The PDK used here is IHP SG13G2 with a modified .lib file: the timing, capacitance and power values were changed, while the .lef, .gds and wire RC files are unchanged. All results below are for the modified .lib, and differ from what the original PDK gives.

`src/rtl/uart_pkg.sv`:
```
// Shared UART definitions: FSM state encoding and bit-timing helper.
// Latency: n/a (types and constant functions only).
// Backpressure: n/a.
package uart_pkg;

  // Receiver/transmitter FSM states; uart_tx uses the same encoding
  typedef enum logic [2:0] {
    IDLE    = 3'd0,
    START   = 3'd1,
    DATA    = 3'd2,
    STOP    = 3'd3,
    CLEANUP = 3'd4
  } uart_state_t;

  // Number of ce ticks from the start-bit edge to the middle of the start bit
  function automatic int half_bit(input int clks_per_bit);
    return clks_per_bit / 2;
  endfunction

endpackage

```
`src/rtl/uart_rx_if.sv`:
```
// Receiver-side bundle: baud enable and serial line in, received word and status pulses out.
// Latency: n/a (wiring only).
// Backpressure: none; o_data_valid/o_frame_err are single-clk pulses the consumer must catch.
interface uart_rx_if #(
  parameter int SIZE = 7
) ();
  logic            ce;
  logic            i_rx;
  logic [SIZE:0]   o_data_byte;
  logic            o_data_valid;
  logic            o_frame_err;
  logic            o_active;

  // Receiver side
  modport slave (
    input  ce,
    input  i_rx,
    output o_data_byte,
    output o_data_valid,
    output o_frame_err,
    output o_active
  );

  // Driver/consumer side
  modport master (
    output ce,
    output i_rx,
    input  o_data_byte,
    input  o_data_valid,
    input  o_frame_err,
    input  o_active
  );
endinterface

```
`src/rtl/sync_2ff.sv`:
```
// Two-flop synchronizer for a single asynchronous bit, clocked every clk.
// Latency: 2 clk from i_d to o_q.
// Backpressure: none; free-running and never gated by ce.
module sync_2ff #(
  parameter logic RST_VAL = 1'b1
) (
  input  logic clk,
  input  logic reset,
  input  logic i_d,
  output logic o_q
);
  logic r_meta;
  logic r_sync;

  // Two back-to-back flops; reset to the idle level of the line
  always_ff @(posedge clk or negedge reset) begin
    if (!reset) begin
      r_meta <= RST_VAL;
      r_sync <= RST_VAL;
    end else begin
      r_meta <= i_d;
      r_sync <= r_meta;
    end
  end

  assign o_q = r_sync;
endmodule

```
`src/rtl/uart_rx.sv`:
```
// UART receiver: start-bit detect, mid-bit sampling, LSB-first data, stop check.
// Latency: pulse in the clk after the (CLKS_PER_BIT/2 + (SIZE+2)*CLKS_PER_BIT)-th ce tick after detect.
// Backpressure: none; ce=0 freezes FSM/counters/shift register, outputs are one-clk pulses.
module uart_rx
  import uart_pkg::*;
#(
  parameter int CLKS_PER_BIT = 8,
  parameter int SIZE         = 7
) (
  input  logic     clk,
  input  logic     reset,
  uart_rx_if.slave bus
);
  localparam int            CW        = $clog2(CLKS_PER_BIT);
  localparam int            IW        = (SIZE > 0) ? $clog2(SIZE + 1) : 1;
  localparam logic [CW-1:0] HALF_LAST = CW'(half_bit(CLKS_PER_BIT) - 1);
  localparam logic [CW-1:0] BIT_LAST  = CW'(CLKS_PER_BIT - 1);
  localparam logic [IW-1:0] IDX_LAST  = IW'(SIZE);

  uart_state_t   r_state;
  uart_state_t   w_state_nxt;
  logic [CW-1:0] r_cnt;
  logic [IW-1:0] r_idx;
  logic [SIZE:0] r_shift;
  logic [SIZE:0] r_data_byte;
  logic          r_data_valid;
  logic          r_frame_err;

  logic          w_rx_s;
  logic          w_half_done;
  logic          w_bit_done;
  logic          w_shift_en;
  logic          w_stop_good;
  logic          w_stop_bad;
  logic          w_active;

  sync_2ff #(.RST_VAL(1'b1)) u_sync (
    .clk   (clk),
    .reset (reset),
    .i_d   (bus.i_rx),
    .o_q   (w_rx_s)
  );

  assign w_half_done = (r_cnt == HALF_LAST);
  assign w_bit_done  = (r_cnt == BIT_LAST);

  // State register
  always_ff @(posedge clk or negedge reset) begin
    if (!reset) begin
      r_state <= IDLE;
    end else begin
      r_state <= w_state_nxt;
    end
  end

  // Next-state logic; nothing moves without a ce tick
  always_comb begin
    w_state_nxt = r_state;
    if (bus.ce) begin
      unique case (r_state)
        IDLE:    if (!w_rx_s) w_state_nxt = START;
        START:   if (w_half_done) w_state_nxt = w_rx_s ? IDLE : DATA;
        DATA:    if (w_bit_done && (r_idx == IDX_LAST)) w_state_nxt = STOP;
        STOP:    if (w_bit_done) w_state_nxt = CLEANUP;
        CLEANUP: if (w_rx_s) w_state_nxt = IDLE;
        default: w_state_nxt = IDLE;
      endcase
    end
  end

  // Output/strobe decode from the current state and the tick counter
  always_comb begin
    w_active    = (r_state != IDLE);
    w_shift_en  = bus.ce && (r_state == DATA) && w_bit_done;
    w_stop_good = bus.ce && (r_state == STOP) && w_bit_done && w_rx_s;
    w_stop_bad  = bus.ce && (r_state == STOP) && w_bit_done && !w_rx_s;
  end

  // Tick counter: half a bit in START, a full bit in DATA/STOP, parked at 0 elsewhere
  always_ff @(posedge clk or negedge reset) begin
    if (!reset) begin
      r_cnt <= '0;
    end else if (bus.ce) begin
      unique case (r_state)
        START:      r_cnt <= w_half_done ? '0 : r_cnt + 1'b1;
        DATA, STOP: r_cnt <= w_bit_done ? '0 : r_cnt + 1'b1;
        default:    r_cnt <= '0;
      endcase
    end
  end

  // Bit index: cleared while hunting the start bit, advanced on each data sample
  always_ff @(posedge clk or negedge reset) begin
    if (!reset) begin
      r_idx <= '0;
    end else if (bus.ce) begin
      if (r_state == START) begin
        r_idx <= '0;
      end else if (w_shift_en && (r_idx != IDX_LAST)) begin
        r_idx <= r_idx + 1'b1;
      end
    end
  end

  // Shift register fills from the top so the first (LSB) bit lands in bit 0
  always_ff @(posedge clk or negedge reset) begin
    if (!reset) begin
      r_shift <= '0;
    end else if (w_shift_en) begin
      r_shift <= {w_rx_s, r_shift[SIZE:1]};
    end
  end

  // Result registers: pulses last one clk; the word only updates on a good stop bit
  always_ff @(posedge clk or negedge reset) begin
    if (!reset) begin
      r_data_byte  <= '0;
      r_data_valid <= 1'b0;
      r_frame_err  <= 1'b0;
    end else begin
      r_data_valid <= w_stop_good;
      r_frame_err  <= w_stop_bad;
      if (w_stop_good) begin
        r_data_byte <= r_shift;
      end
    end
  end

  assign bus.o_data_byte  = r_data_byte;
  assign bus.o_data_valid = r_data_valid;
  assign bus.o_frame_err  = r_frame_err;
  assign bus.o_active     = w_active;
endmodule

```
`src/flat_wrapper.sv`:
```
// flat-port wrapper written by rule: the top's interface ports become plain ports
module uart_rx_flat import uart_pkg::*;
#(
  parameter int CLKS_PER_BIT = 8,
  parameter int SIZE         = 7
)
  (clk, reset, bus_ce, bus_i_rx, bus_o_data_byte, bus_o_data_valid, bus_o_frame_err, bus_o_active);
  uart_rx_if #(.SIZE(SIZE)) bus_i ();
  input  logic clk;
  input  logic reset;
  input wire logic [$bits(bus_i.ce)-1:0] bus_ce;
  input wire logic [$bits(bus_i.i_rx)-1:0] bus_i_rx;
  output wire logic [$bits(bus_i.o_data_byte)-1:0] bus_o_data_byte;
  output wire logic [$bits(bus_i.o_data_valid)-1:0] bus_o_data_valid;
  output wire logic [$bits(bus_i.o_frame_err)-1:0] bus_o_frame_err;
  output wire logic [$bits(bus_i.o_active)-1:0] bus_o_active;
  assign bus_i.ce = bus_ce;
  assign bus_i.i_rx = bus_i_rx;
  assign bus_o_data_byte = bus_i.o_data_byte;
  assign bus_o_data_valid = bus_i.o_data_valid;
  assign bus_o_frame_err = bus_i.o_frame_err;
  assign bus_o_active = bus_i.o_active;
  uart_rx #(.CLKS_PER_BIT(CLKS_PER_BIT), .SIZE(SIZE)) u_core (.clk(clk), .reset(reset), .bus(bus_i));
endmodule
```
`config.mk`:
```
export PLATFORM = ihp-sg13g2
export DESIGN_NAME = uart_rx_flat
export DESIGN_NICKNAME = d
export VERILOG_FILES = /design/src/rtl/uart_pkg.sv /design/src/rtl/uart_rx_if.sv /design/src/rtl/sync_2ff.sv /design/src/rtl/uart_rx.sv /design/src/flat_wrapper.sv
export SDC_FILE = /design/constraint.sdc
export NUM_CORES = 1
export LEC_CHECK = 0
export BUFFER_PORTS_ARGS = -buffer_cell sg13g2_buf_2
export CORE_UTILIZATION = 44
export CTS_CLUSTER_DIAMETER = 120
export CTS_CLUSTER_SIZE = 6
export DETAILED_ROUTE_END_ITERATION = 8
export LIB_FILES = /design/modified/sg13g2_stdcell_typ_1p20V_25C.lib
export RECOVER_POWER = 100
export SLEW_MARGIN = 20
export SYNTH_ARGS = -nofsm -noshare
export SYNTH_HDL_FRONTEND = slang
export SYNTH_SLANG_ARGS = --single-unit
export TNS_END_PERCENT = 100
```
`constraint.sdc`:
```
create_clock -name clk -period 1.19 [get_ports clk]
set_input_delay 0 -clock clk [delete_from_list [all_inputs] [get_ports clk]]
set_output_delay 0 -clock clk [all_outputs]
set_load 0.05 [all_outputs]
```
`ihp-sg13g2_excerpts/config.mk`:
```
# Some lines of ihp-sg13g2/config.mk
# The design's config.mk overrides what is set with ?=.
export DONT_USE_CELLS += \
sg13g2_lgcp_1 \
sg13g2_sighold \
sg13g2_slgcp_1 \
sg13g2_dfrbp_2
export IO_PLACER_V ?= Metal2
export IO_PLACER_H ?= Metal3
export CORE_MARGIN ?= 17.5
export PLACE_DENSITY ?= 0.65
export MIN_ROUTING_LAYER    ?= Metal2
export MAX_ROUTING_LAYER    ?= Metal5
```
`ihp-sg13g2_excerpts/tech.lef`:
```
# Some lines of ihp-sg13g2/lef/sg13g2_tech.lef
LAYER Metal2
  TYPE ROUTING ;
  DIRECTION VERTICAL ;
  PITCH 0.48 ;
  WIDTH 0.20 ;
END Metal2
LAYER Metal3
  TYPE ROUTING ;
  DIRECTION HORIZONTAL ;
  PITCH 0.42 ;
  WIDTH 0.20 ;
END Metal3
LAYER Metal4
  TYPE ROUTING ;
  DIRECTION VERTICAL ;
  PITCH 0.48 ;
  WIDTH 0.20 ;
END Metal4
LAYER Metal5
  TYPE ROUTING ;
  DIRECTION HORIZONTAL ;
  PITCH 0.42 ;
  WIDTH 0.20 ;
END Metal5
# Some lines of ihp-sg13g2/lef/sg13g2_stdcell.lef
SITE CoreSite
  CLASS CORE ;
  SIZE 0.48 BY 3.78 ;
END CoreSite
```
`ihp-sg13g2_excerpts/setRC.tcl`:
```
# Some lines of ihp-sg13g2/setRC.tcl
# Resistance in kohm and capacitance in pF, per um of wire. Final timing uses extracted values instead.
set_layer_rc -layer Metal2 -resistance 2.53519E-03 -capacitance 1.69121E-04
set_layer_rc -layer Metal3 -resistance 1.54329E-03 -capacitance 1.82832E-04
set_layer_rc -layer Metal4 -resistance 6.31424E-04 -capacitance 1.66454E-04
set_layer_rc -layer Metal5 -resistance 6.84051E-04 -capacitance 8.57431E-05
set_wire_rc -signal -resistance 2.07259E-03 -capacitance 1.73072E-04
set_wire_rc -clock -resistance 2.48603E-03 -capacitance 1.44812E-04
```
`ihp-sg13g2_excerpts/modified/cells.lib`:
```
/* modified .lib (not the original values) */
/* Excerpt of the modified library that the flow read. It holds, for a selection of cell families,
   the type with the most total area after synthesis. It also covers part of the worst setup path
   after synthesis. Some of that path's arcs have their delay table, with only the index points near
   the path's slews and loads. Where several tables fit an arc's edges, the slowest sets its delay;
   tables that set no delay on this path are left out. The other tables are samples, cut to their
   first index points. Everything else is left out. */
/* /design/modified/sg13g2_stdcell_typ_1p20V_25C.lib (modified) */
library (sg13g2_stdcell_typ_1p20V_25C) {
  delay_model : table_lookup;
  capacitive_load_unit (1,pf);
  leakage_power_unit : "1pW";
  time_unit : "1ns";
  voltage_unit : "1V";
  input_threshold_pct_fall : 50;
  input_threshold_pct_rise : 50;
  nom_voltage : 1.2;
  output_threshold_pct_fall : 50;
  output_threshold_pct_rise : 50;
  slew_lower_threshold_pct_fall : 20;
  slew_lower_threshold_pct_rise : 20;
  slew_upper_threshold_pct_fall : 80;
  slew_upper_threshold_pct_rise : 80;
  power_lut_template (POWER_7x7ds1) {
    variable_1 : input_transition_time;
    variable_2 : total_output_net_capacitance;
  }
  lu_table_template (TIMING_DELAY_7x7ds1) {
    variable_1 : input_net_transition;
    variable_2 : total_output_net_capacitance;
  }
  power_lut_template (passive_POWER_7x1ds1) {
    variable_1 : input_transition_time;
  }
  cell (sg13g2_a21oi_1) {
    area : 9.072;
    cell_leakage_power : 193.466;
    pin (Y) {
      direction : "output";
      function : "!((A1*A2)+B1)";
      timing () {
        related_pin : "A1";
        timing_sense : negative_unate;
        timing_type : combinational;
        cell_rise (TIMING_DELAY_7x7ds1) {
          index_1 ("0.0186, 0.0966, 0.174");
          index_2 ("0.001, 0.0234");
          values ( \
            "0.0422192, 0.160833", \
            "0.065383, 0.190046", \
            "0.0780629, 0.214607" \
          );
        }
      }
    }
    pin (A1) {
      direction : "input";
      capacitance : 0.00301392;
      rise_capacitance : 0.00298592;
      fall_capacitance : 0.00304192;
    }
    pin (A2) {
      direction : "input";
      capacitance : 0.00304949;
      rise_capacitance : 0.00309582;
      fall_capacitance : 0.00300316;
    }
    pin (B1) {
      direction : "input";
      capacitance : 0.00287829;
      rise_capacitance : 0.0029488;
      fall_capacitance : 0.00280779;
    }
  }
  cell (sg13g2_and2_1) {
    area : 9.072;
    cell_leakage_power : 210.543;
    pin (X) {
      direction : "output";
      function : "(A*B)";
      timing () {
        related_pin : "A";
        timing_sense : positive_unate;
        timing_type : combinational;
        cell_rise (TIMING_DELAY_7x7ds1) {
          index_1 ("0.0186, 0.0966");
          index_2 ("0.001, 0.0234, 0.039");
          values ( \
            "0.0636456, 0.129679, 0.171634", \
            "0.0945477, 0.161515, 0.203397" \
          );
        }
      }
    }
    pin (A) {
      direction : "input";
      capacitance : 0.0032799;
      rise_capacitance : 0.00328224;
      fall_capacitance : 0.00327755;
    }
    pin (B) {
      direction : "input";
      capacitance : 0.00327159;
      rise_capacitance : 0.00334045;
      fall_capacitance : 0.00320273;
    }
  }
  cell (sg13g2_buf_8) {
    area : 23.5872;
    cell_leakage_power : 976.693;
    pin (X) {
      direction : "output";
      function : "A";
      timing () {
        related_pin : "A";
        timing_sense : positive_unate;
        timing_type : combinational;
        cell_rise (TIMING_DELAY_7x7ds1) {
          index_1 ("0.0186, 0.0966, 0.174");
          index_2 ("0.001, 0.1872");
          values ( \
            "0.0424615, 0.0978204", \
            "0.0711957, 0.127448", \
            "0.0898898, 0.147635" \
          );
        }
      }
      internal_power () {
        related_pin : "A";
        rise_power (POWER_7x7ds1) {
          index_1 ("0.0186, 0.0966, 0.174");
          index_2 ("0.001, 0.1872, 0.312");
          values ( \
            "0.0269414, 0.0300226, 0.0301785", \
            "0.0264107, 0.0285428, 0.02928", \
            "0.0267423, 0.0280965, 0.0282649" \
          );
        }
      }
    }
    pin (A) {
      direction : "input";
      capacitance : 0.00985065;
      rise_capacitance : 0.0100152;
      fall_capacitance : 0.00968613;
    }
  }
  cell (sg13g2_dfrbpq_1) {
    area : 48.9888;
    cell_leakage_power : 735.143;
    pin (Q) {
      direction : "output";
      function : "IQ";
      timing () {
        related_pin : "CLK";
        timing_sense : non_unate;
        timing_type : rising_edge;
        cell_rise (TIMING_DELAY_7x7ds1) {
          index_1 ("0.0186, 0.0966");
          index_2 ("0.001, 0.0234");
          values ( \
            "0.131302, 0.186107", \
            "0.162862, 0.21815" \
          );
        }
      }
    }
    pin (CLK) {
      direction : "input";
      capacitance : 0.00282507;
      rise_capacitance : 0.00302874;
      fall_capacitance : 0.00258746;
      internal_power () {
        rise_power (passive_POWER_7x1ds1) {
          index_1 ("0.0186, 0.0966");
          values ( \
            "0.0086165, 0.00831519" \
          );
        }
      }
    }
    pin (D) {
      direction : "input";
      capacitance : 0.00144801;
      rise_capacitance : 0.00143772;
      fall_capacitance : 0.00145831;
    }
    pin (RESET_B) {
      direction : "input";
      capacitance : 0.00518839;
      rise_capacitance : 0.00519852;
      fall_capacitance : 0.00517995;
    }
    ff (IQ,IQN) {
      clear : "RESET_B'";
      clocked_on : "CLK";
      next_state : "D";
    }
  }
  cell (sg13g2_inv_1) {
    area : 5.4432;
    cell_leakage_power : 127.896;
    pin (Y) {
      direction : "output";
      function : "!(A)";
      timing () {
        related_pin : "A";
        timing_sense : negative_unate;
        timing_type : combinational;
        cell_rise (TIMING_DELAY_7x7ds1) {
          index_1 ("0.0186, 0.0966");
          index_2 ("0.001, 0.0234");
          values ( \
            "0.0106936, 0.0441464", \
            "0.0207134, 0.0662371" \
          );
        }
      }
    }
    pin (A) {
      direction : "input";
      capacitance : 0.0028101;
      rise_capacitance : 0.00286082;
      fall_capacitance : 0.0027594;
    }
  }
  cell (sg13g2_mux2_1) {
    area : 18.144;
    cell_leakage_power : 610.921;
    pin (X) {
      direction : "output";
      function : "(!S*A0)+(S*A1)";
      timing () {
        related_pin : "S";
        timing_sense : negative_unate;
        timing_type : combinational;
        when : "(A0 * !A1)";
        cell_fall (TIMING_DELAY_7x7ds1) {
          index_1 ("0.0186, 0.0966, 0.174");
          index_2 ("0.001, 0.0234, 0.039");
          values ( \
            "0.131677, 0.19445, 0.22877", \
            "0.163392, 0.226097, 0.260534", \
            "0.183603, 0.246195, 0.280773" \
          );
        }
      }
      internal_power () {
        related_pin : "S";
        rise_power (POWER_7x7ds1) {
          index_1 ("0.0186, 0.0966");
          index_2 ("0.001, 0.0234, 0.039");
          values ( \
            "0.00989368, 0.0103085, 0.0103385", \
            "0.00979412, 0.0101879, 0.0102516" \
          );
        }
      }
    }
    pin (A0) {
      direction : "input";
      capacitance : 0.00294738;
      rise_capacitance : 0.00299239;
      fall_capacitance : 0.00290236;
    }
    pin (A1) {
      direction : "input";
      capacitance : 0.00305769;
      rise_capacitance : 0.00310251;
      fall_capacitance : 0.00301286;
    }
    pin (S) {
      direction : "input";
      capacitance : 0.00535333;
      rise_capacitance : 0.00540239;
      fall_capacitance : 0.00530427;
    }
  }
  cell (sg13g2_nand3_1) {
    area : 9.072;
    cell_leakage_power : 140.368;
    pin (Y) {
      direction : "output";
      function : "!(A*B*C)";
      timing () {
        related_pin : "A";
        timing_sense : negative_unate;
        timing_type : combinational;
        cell_fall (TIMING_DELAY_7x7ds1) {
          index_1 ("0.0186, 0.0966");
          index_2 ("0.001, 0.0234");
          values ( \
            "0.0254792, 0.104541", \
            "0.0402639, 0.125907" \
          );
        }
      }
    }
    pin (A) {
      direction : "input";
      capacitance : 0.00334053;
      rise_capacitance : 0.00338226;
      fall_capacitance : 0.00329881;
    }
    pin (B) {
      direction : "input";
      capacitance : 0.00349101;
      rise_capacitance : 0.0036133;
      fall_capacitance : 0.00336872;
    }
    pin (C) {
      direction : "input";
      capacitance : 0.00345584;
      rise_capacitance : 0.00359629;
      fall_capacitance : 0.00331538;
    }
  }
  cell (sg13g2_nor2b_2) {
    area : 12.7008;
    pin (Y) {
      direction : "output";
      function : "!(A+!B_N)";
      timing () {
        related_pin : "B_N";
        timing_sense : positive_unate;
        timing_type : combinational;
        cell_rise (TIMING_DELAY_7x7ds1) {
          index_1 ("0.0966, 0.174");
          index_2 ("0.001, 0.0468, 0.078");
          values ( \
            "0.113086, 0.244563, 0.331944", \
            "0.137575, 0.269821, 0.357168" \
          );
        }
      }
    }
    pin (A) {
      direction : "input";
      capacitance : 0.00731643;
      rise_capacitance : 0.00751809;
      fall_capacitance : 0.00711478;
    }
    pin (B_N) {
      direction : "input";
      capacitance : 0.00345781;
      rise_capacitance : 0.00351528;
      fall_capacitance : 0.00340034;
    }
  }
  cell (sg13g2_nor3_1) {
    area : 9.072;
    cell_leakage_power : 136.921;
    pin (Y) {
      direction : "output";
      function : "!(A+B+C)";
    }
    pin (A) {
      direction : "input";
      capacitance : 0.00388416;
      rise_capacitance : 0.00383147;
      fall_capacitance : 0.00393685;
    }
    pin (B) {
      direction : "input";
      capacitance : 0.00389872;
      rise_capacitance : 0.00388632;
      fall_capacitance : 0.00391113;
    }
    pin (C) {
      direction : "input";
      capacitance : 0.0037394;
      rise_capacitance : 0.00383927;
      fall_capacitance : 0.00363953;
    }
  }
  cell (sg13g2_o21ai_1) {
    area : 9.072;
    cell_leakage_power : 189.96;
    pin (Y) {
      direction : "output";
      function : "!((A1+A2)*B1)";
      timing () {
        related_pin : "A1";
        timing_sense : negative_unate;
        timing_type : combinational;
        cell_rise (TIMING_DELAY_7x7ds1) {
          index_1 ("0.0186, 0.0966");
          index_2 ("0.001, 0.0234");
          values ( \
            "0.0474575, 0.158775", \
            "0.0676973, 0.181783" \
          );
        }
      }
    }
    pin (A1) {
      direction : "input";
      capacitance : 0.00367499;
      rise_capacitance : 0.00377596;
      fall_capacitance : 0.00357402;
    }
    pin (A2) {
      direction : "input";
      capacitance : 0.00364125;
      rise_capacitance : 0.00384502;
      fall_capacitance : 0.00343749;
    }
    pin (B1) {
      direction : "input";
      capacitance : 0.0034985;
      rise_capacitance : 0.00359659;
      fall_capacitance : 0.00340041;
    }
  }
  cell (sg13g2_or2_1) {
    area : 9.072;
    cell_leakage_power : 173.491;
    pin (X) {
      direction : "output";
      function : "(A+B)";
      timing () {
        related_pin : "A";
        timing_sense : positive_unate;
        timing_type : combinational;
        cell_rise (TIMING_DELAY_7x7ds1) {
          index_1 ("0.0186, 0.0966, 0.174");
          index_2 ("0.001, 0.0234");
          values ( \
            "0.0546757, 0.118671", \
            "0.0907245, 0.155227", \
            "0.113972, 0.179318" \
          );
        }
      }
    }
    pin (A) {
      direction : "input";
      capacitance : 0.00348094;
      rise_capacitance : 0.00346761;
      fall_capacitance : 0.00349425;
    }
    pin (B) {
      direction : "input";
      capacitance : 0.00323894;
      rise_capacitance : 0.00331203;
      fall_capacitance : 0.00316583;
    }
  }
}
```
# results with the modified .lib
Cells and area after synthesis, for the excerpt's cell types

Instances and area:

| cell type        | count | total area (µm²) |
|---|---|---|
| dfrbpq_1         | 29    | 1420.7 |
| mux2_1           | 16    | 290.3 |
| buf_8            | 4     | 94.3 |
| a21oi_1          | 8     | 72.6 |
| nand3_1          | 6     | 54.4 |
| nor3_1           | 5     | 45.4 |
| or2_1            | 4     | 36.3 |
| inv_1            | 5     | 27.2 |
| o21ai_1          | 3     | 27.2 |
| and2_1           | 2     | 18.1 |
| nor2b_2          | 1     | 12.7 |
| other types (14) | 27    | 288.5 |
| all cells        | 110   | 2387.8 |

Cell delays on the worst setup path before layout

Ideal clock, no wire load.

Path kind: register -> register
Launch clock arrival: 0.0000 ns

Arcs:

| cell type | timing arc | edges      | input transition (ns) | fanout | load capacitance (pF) | cell delay (ns) | arrival at the output (ns) |
|---|---|---|---|---|---|---|---|
| dfrbpq_1  | CLK->Q     | rise->rise | 0.0000                | 1      | 0.0100                | 0.1458          | 0.1458 |
| buf_8     | A->X       | rise->rise | 0.0435                | 10     | 0.0360                | 0.0621          | 0.2079 |
| nand3_1   | A->Y       | rise->fall | 0.0246                | 2      | 0.0139                | 0.0723          | 0.2802 |
| nor4_2    | D->Y       | fall->rise | 0.0810                | 3      | 0.0103                | 0.1342          | 0.4144 |
| nor2b_2   | B_N->Y     | rise->rise | 0.1475                | 1      | 0.0100                | 0.1552          | 0.5695 |
| buf_8     | A->X       | rise->rise | 0.0649                | 9      | 0.0447                | 0.0726          | 0.6422 |
| mux2_1    | S->X       | rise->fall | 0.0284                | 1      | 0.0015                | 0.1369          | 0.7791 |

Data arrival time: 0.7791 ns
Data required time: 1.0872 ns
Slack: 0.3081 ns

# results with the modified .lib
==> results.txt <==
outcome - finished, final reports clean
final setup fails - 0
Yosys top cell by area - dfrbpq_1
H-tree Lvls - 3
Syn-to-layout area delta - 10.4%
nets - 145
peak supply drop - 6.19 mV
worst slew margin relative to its limit - 88.7%
final worst setup slack - 0.122 ns
Via-to-Cell Ratio - 6.04
Final period util - 89.7%
CTS clk-pin slew, worst paths - 0.03 ns
Post-Syn Instances - 110
Fin. Hold Viols - 0
setup TNS - 0 ns
die width - 109 um
Core Area - 5240 um^2
data arrival time of the critical path - 1.13 ns
synthesized area - 2390 um^2
Final Critical Period - 1.07 ns
DR pass1 iterations - 3
# IOs - 15
clk_skew - 0.00395 ns
vias in the first global route - 937
clk sinks - 29
Post-Route WL - 3.30 mm
Routed Antenna Nets - 0
Setup CP Type - flip-flop to flip-flop
gr usage total - 4.43%
power density over cell area - 801 nW/um^2
top cells by area, synth - dfrbpq_1 (59%), mux2_1 (12%), buf_8 (4.0%), a21oi_1 (3.0%), nand3_1 (2.3%)
pre-CTS WS - 0.158 ns
grt total ovfl - 0
crit end category - flip-flop
Clock Path Buffers - 2
synthesized flop and latch total - 29
CTS tree - built
I/O Buffers - 14
total number of vias - 857
RSZ-0062 raised after global routing - false
post-layout util - 50.3%
number of clock buffers inserted by TritonCTS - 9
Hold Crit Class - primary input to flip-flop
pin count of the biggest net entering global routing - 9
routability cong. - 0.460
crit-path max FO - 8
starting density of the core - 45.6%
Synth Net Count - 114
Synth top area share - 59.5%
Avg Inst Size Synth - 21.7 um^2
leading cell type by number of instances after synthesis - dfrbpq_1
Row Count - 19
hpwl dp - 2.44 mm
first-pass GRT wire length - 5.61 mm
Critical Path RT - 1.25 ns
max cap viols - 0
ANT cells - 0
Unique masters post-synth - 25
die height - 109 um
Slew Limit Fails - 0
Pleak - 397 nW
slew of the pin with the lowest slew margin - 0.284 ns
DIE AREA - 11800 um^2
Warnings, synthesis - 1
share of layout cells above drive strength 1 - 14.1%
CTS Root Cell - buf_4
Top FF cell, synth - dfrbpq_1
Fmax - 937 MHz
drt wl/cell - 23.3 um
register area share after synthesis - 59.5%
post-CTS setup buffers - 0
most instantiated cells after synthesis - dfrbpq_1 (29), mux2_1 (16), a21oi_1 (8)
max-fanout violation count - 0
initial drt markers - 37
Critical Path Source Type - flip-flop
Worst-Skew Late Latency - 0.16 ns
Residual DRC - 0
# resized after CTS - 0
antenna violations before repair - 0
# Taps - 0
-- critical path, stage by stage (launching register included) --
cell and delay [ns]:
dfrbpq_1 0.21, nand2_1 0.09, nor4_2 0.18, nor2b_1 0.18, buf_2 0.14, mux2_1 0.17
-- power by group --
part | switching (W) | internal (W)
combinational | 0.000226 | 0.000175
clock | 0.000236 | 0.000237
sequential | 0.0000916 | 0.00115
-- placed cells by master, fill, tap and decap left out, types with 2 or more instances in the layout --
cell,n
nand2_1,6
nand2b_1,2
buf_2,6
inv_1,5
nor3_1,5
nand3b_1,3
nor2b_1,3
or2_1,4
dfrbpq_1,29
or2_2,2
mux2_1,16
a21oi_1,8
nand3_1,6
and2_1,2
o21ai_1,3
buf_4,9
nor2_1,4
buf_1,20
-- flip-flops by register name, summed over array words and instances (netlist names) --
name / count
u_core.u_sync.r_meta: 1
u_core.r_shift: 8
u_core.bus.o_data_valid: 1
u_core.u_sync.o_q: 1
u_core.bus.o_frame_err: 1
u_core.bus.o_data_byte: 8
u_core.r_idx: 3
u_core.r_state: 3
u_core.r_cnt: 3
-- metrics by stage --
| stage | total power (W) | cells | instance area [um^2] | hold WS (ns) |
|---|---|---|---|---|
| 5_1_grt | 0.00223 | 142 | 2640 | 0.0319 |
| 4_1_cts | 0.00214 | 142 | 2660 | 0.0243 |
| 3_5_place_dp | 0.00165 | 129 | 2490 | 0.0785 |
| 3_3_place_gp | 0.00164 | 129 | 2490 | 0.0789 |
| 6_report | 0.00211 | 142 | 2640 | 0.0338 |
| 2_1_floorplan | 0.00158 | 110 | 2390 | 0.0366 |
-- layout make-up --
cell class	instances	area, um^2
Inverter	5	27.2
Clock buffer	12	158
Fill cell	285	2600
Multi-Input combinational cell	72	842
Timing Repair Buffer	24	189
Sequential cell	29	1420
-- metal layers --
| layer | track usage, % | routed length, um | vias up |
|---|---|---|---|
| Metal5 | 0 | 0 | - |
| Metal4 | 0 | 25 | 0 |
| Metal3 | 7.07 | 1490 | 4 |
| Metal2 | 11.2 | 1790 | 385 |
| Metal1 | - | - | 468 |
-- path summary, 6_finish.rpt --
check | from | end | slack (ns) | depth (start not counted)
min reg2reg | u_core.u_sync.r_meta$_DFF_PN1_ | u_core.u_sync.o_q$_DFF_PN1_ | 0.16 | 0
max reg2reg | u_core.r_cnt[0]$_DFFE_PN0P_ | u_core.bus.o_data_byte[0]$_DFFE_PN0P_ | 0.12 | 5
max | u_core.r_cnt[0]$_DFFE_PN0P_ | u_core.bus.o_data_byte[0]$_DFFE_PN0P_ | 0.12 | 5
min in group asynchronous | reset | u_core.r_cnt[0]$_DFFE_PN0P_ | 0.09 | 1
max in group asynchronous | reset | u_core.bus.o_data_byte[0]$_DFFE_PN0P_ | 0.75 | 3
min | bus_ce | u_core.r_cnt[1]$_DFFE_PN0P_ | 0.03 | 4
-- logic make-up after synthesis --
group / synth area share (%)
flops: 59.5
simple gates: 17.7
mux: 13.0
buf+inv: 5.09
compound gates: 4.71
-- repair_timing --
action                                  4_1_cts  5_1_grt
hold endpoints to repair                      1        0
hold buffers                                  1        0
endpoints found under the setup margin        0        0
(Power assumes the default switching activity.)
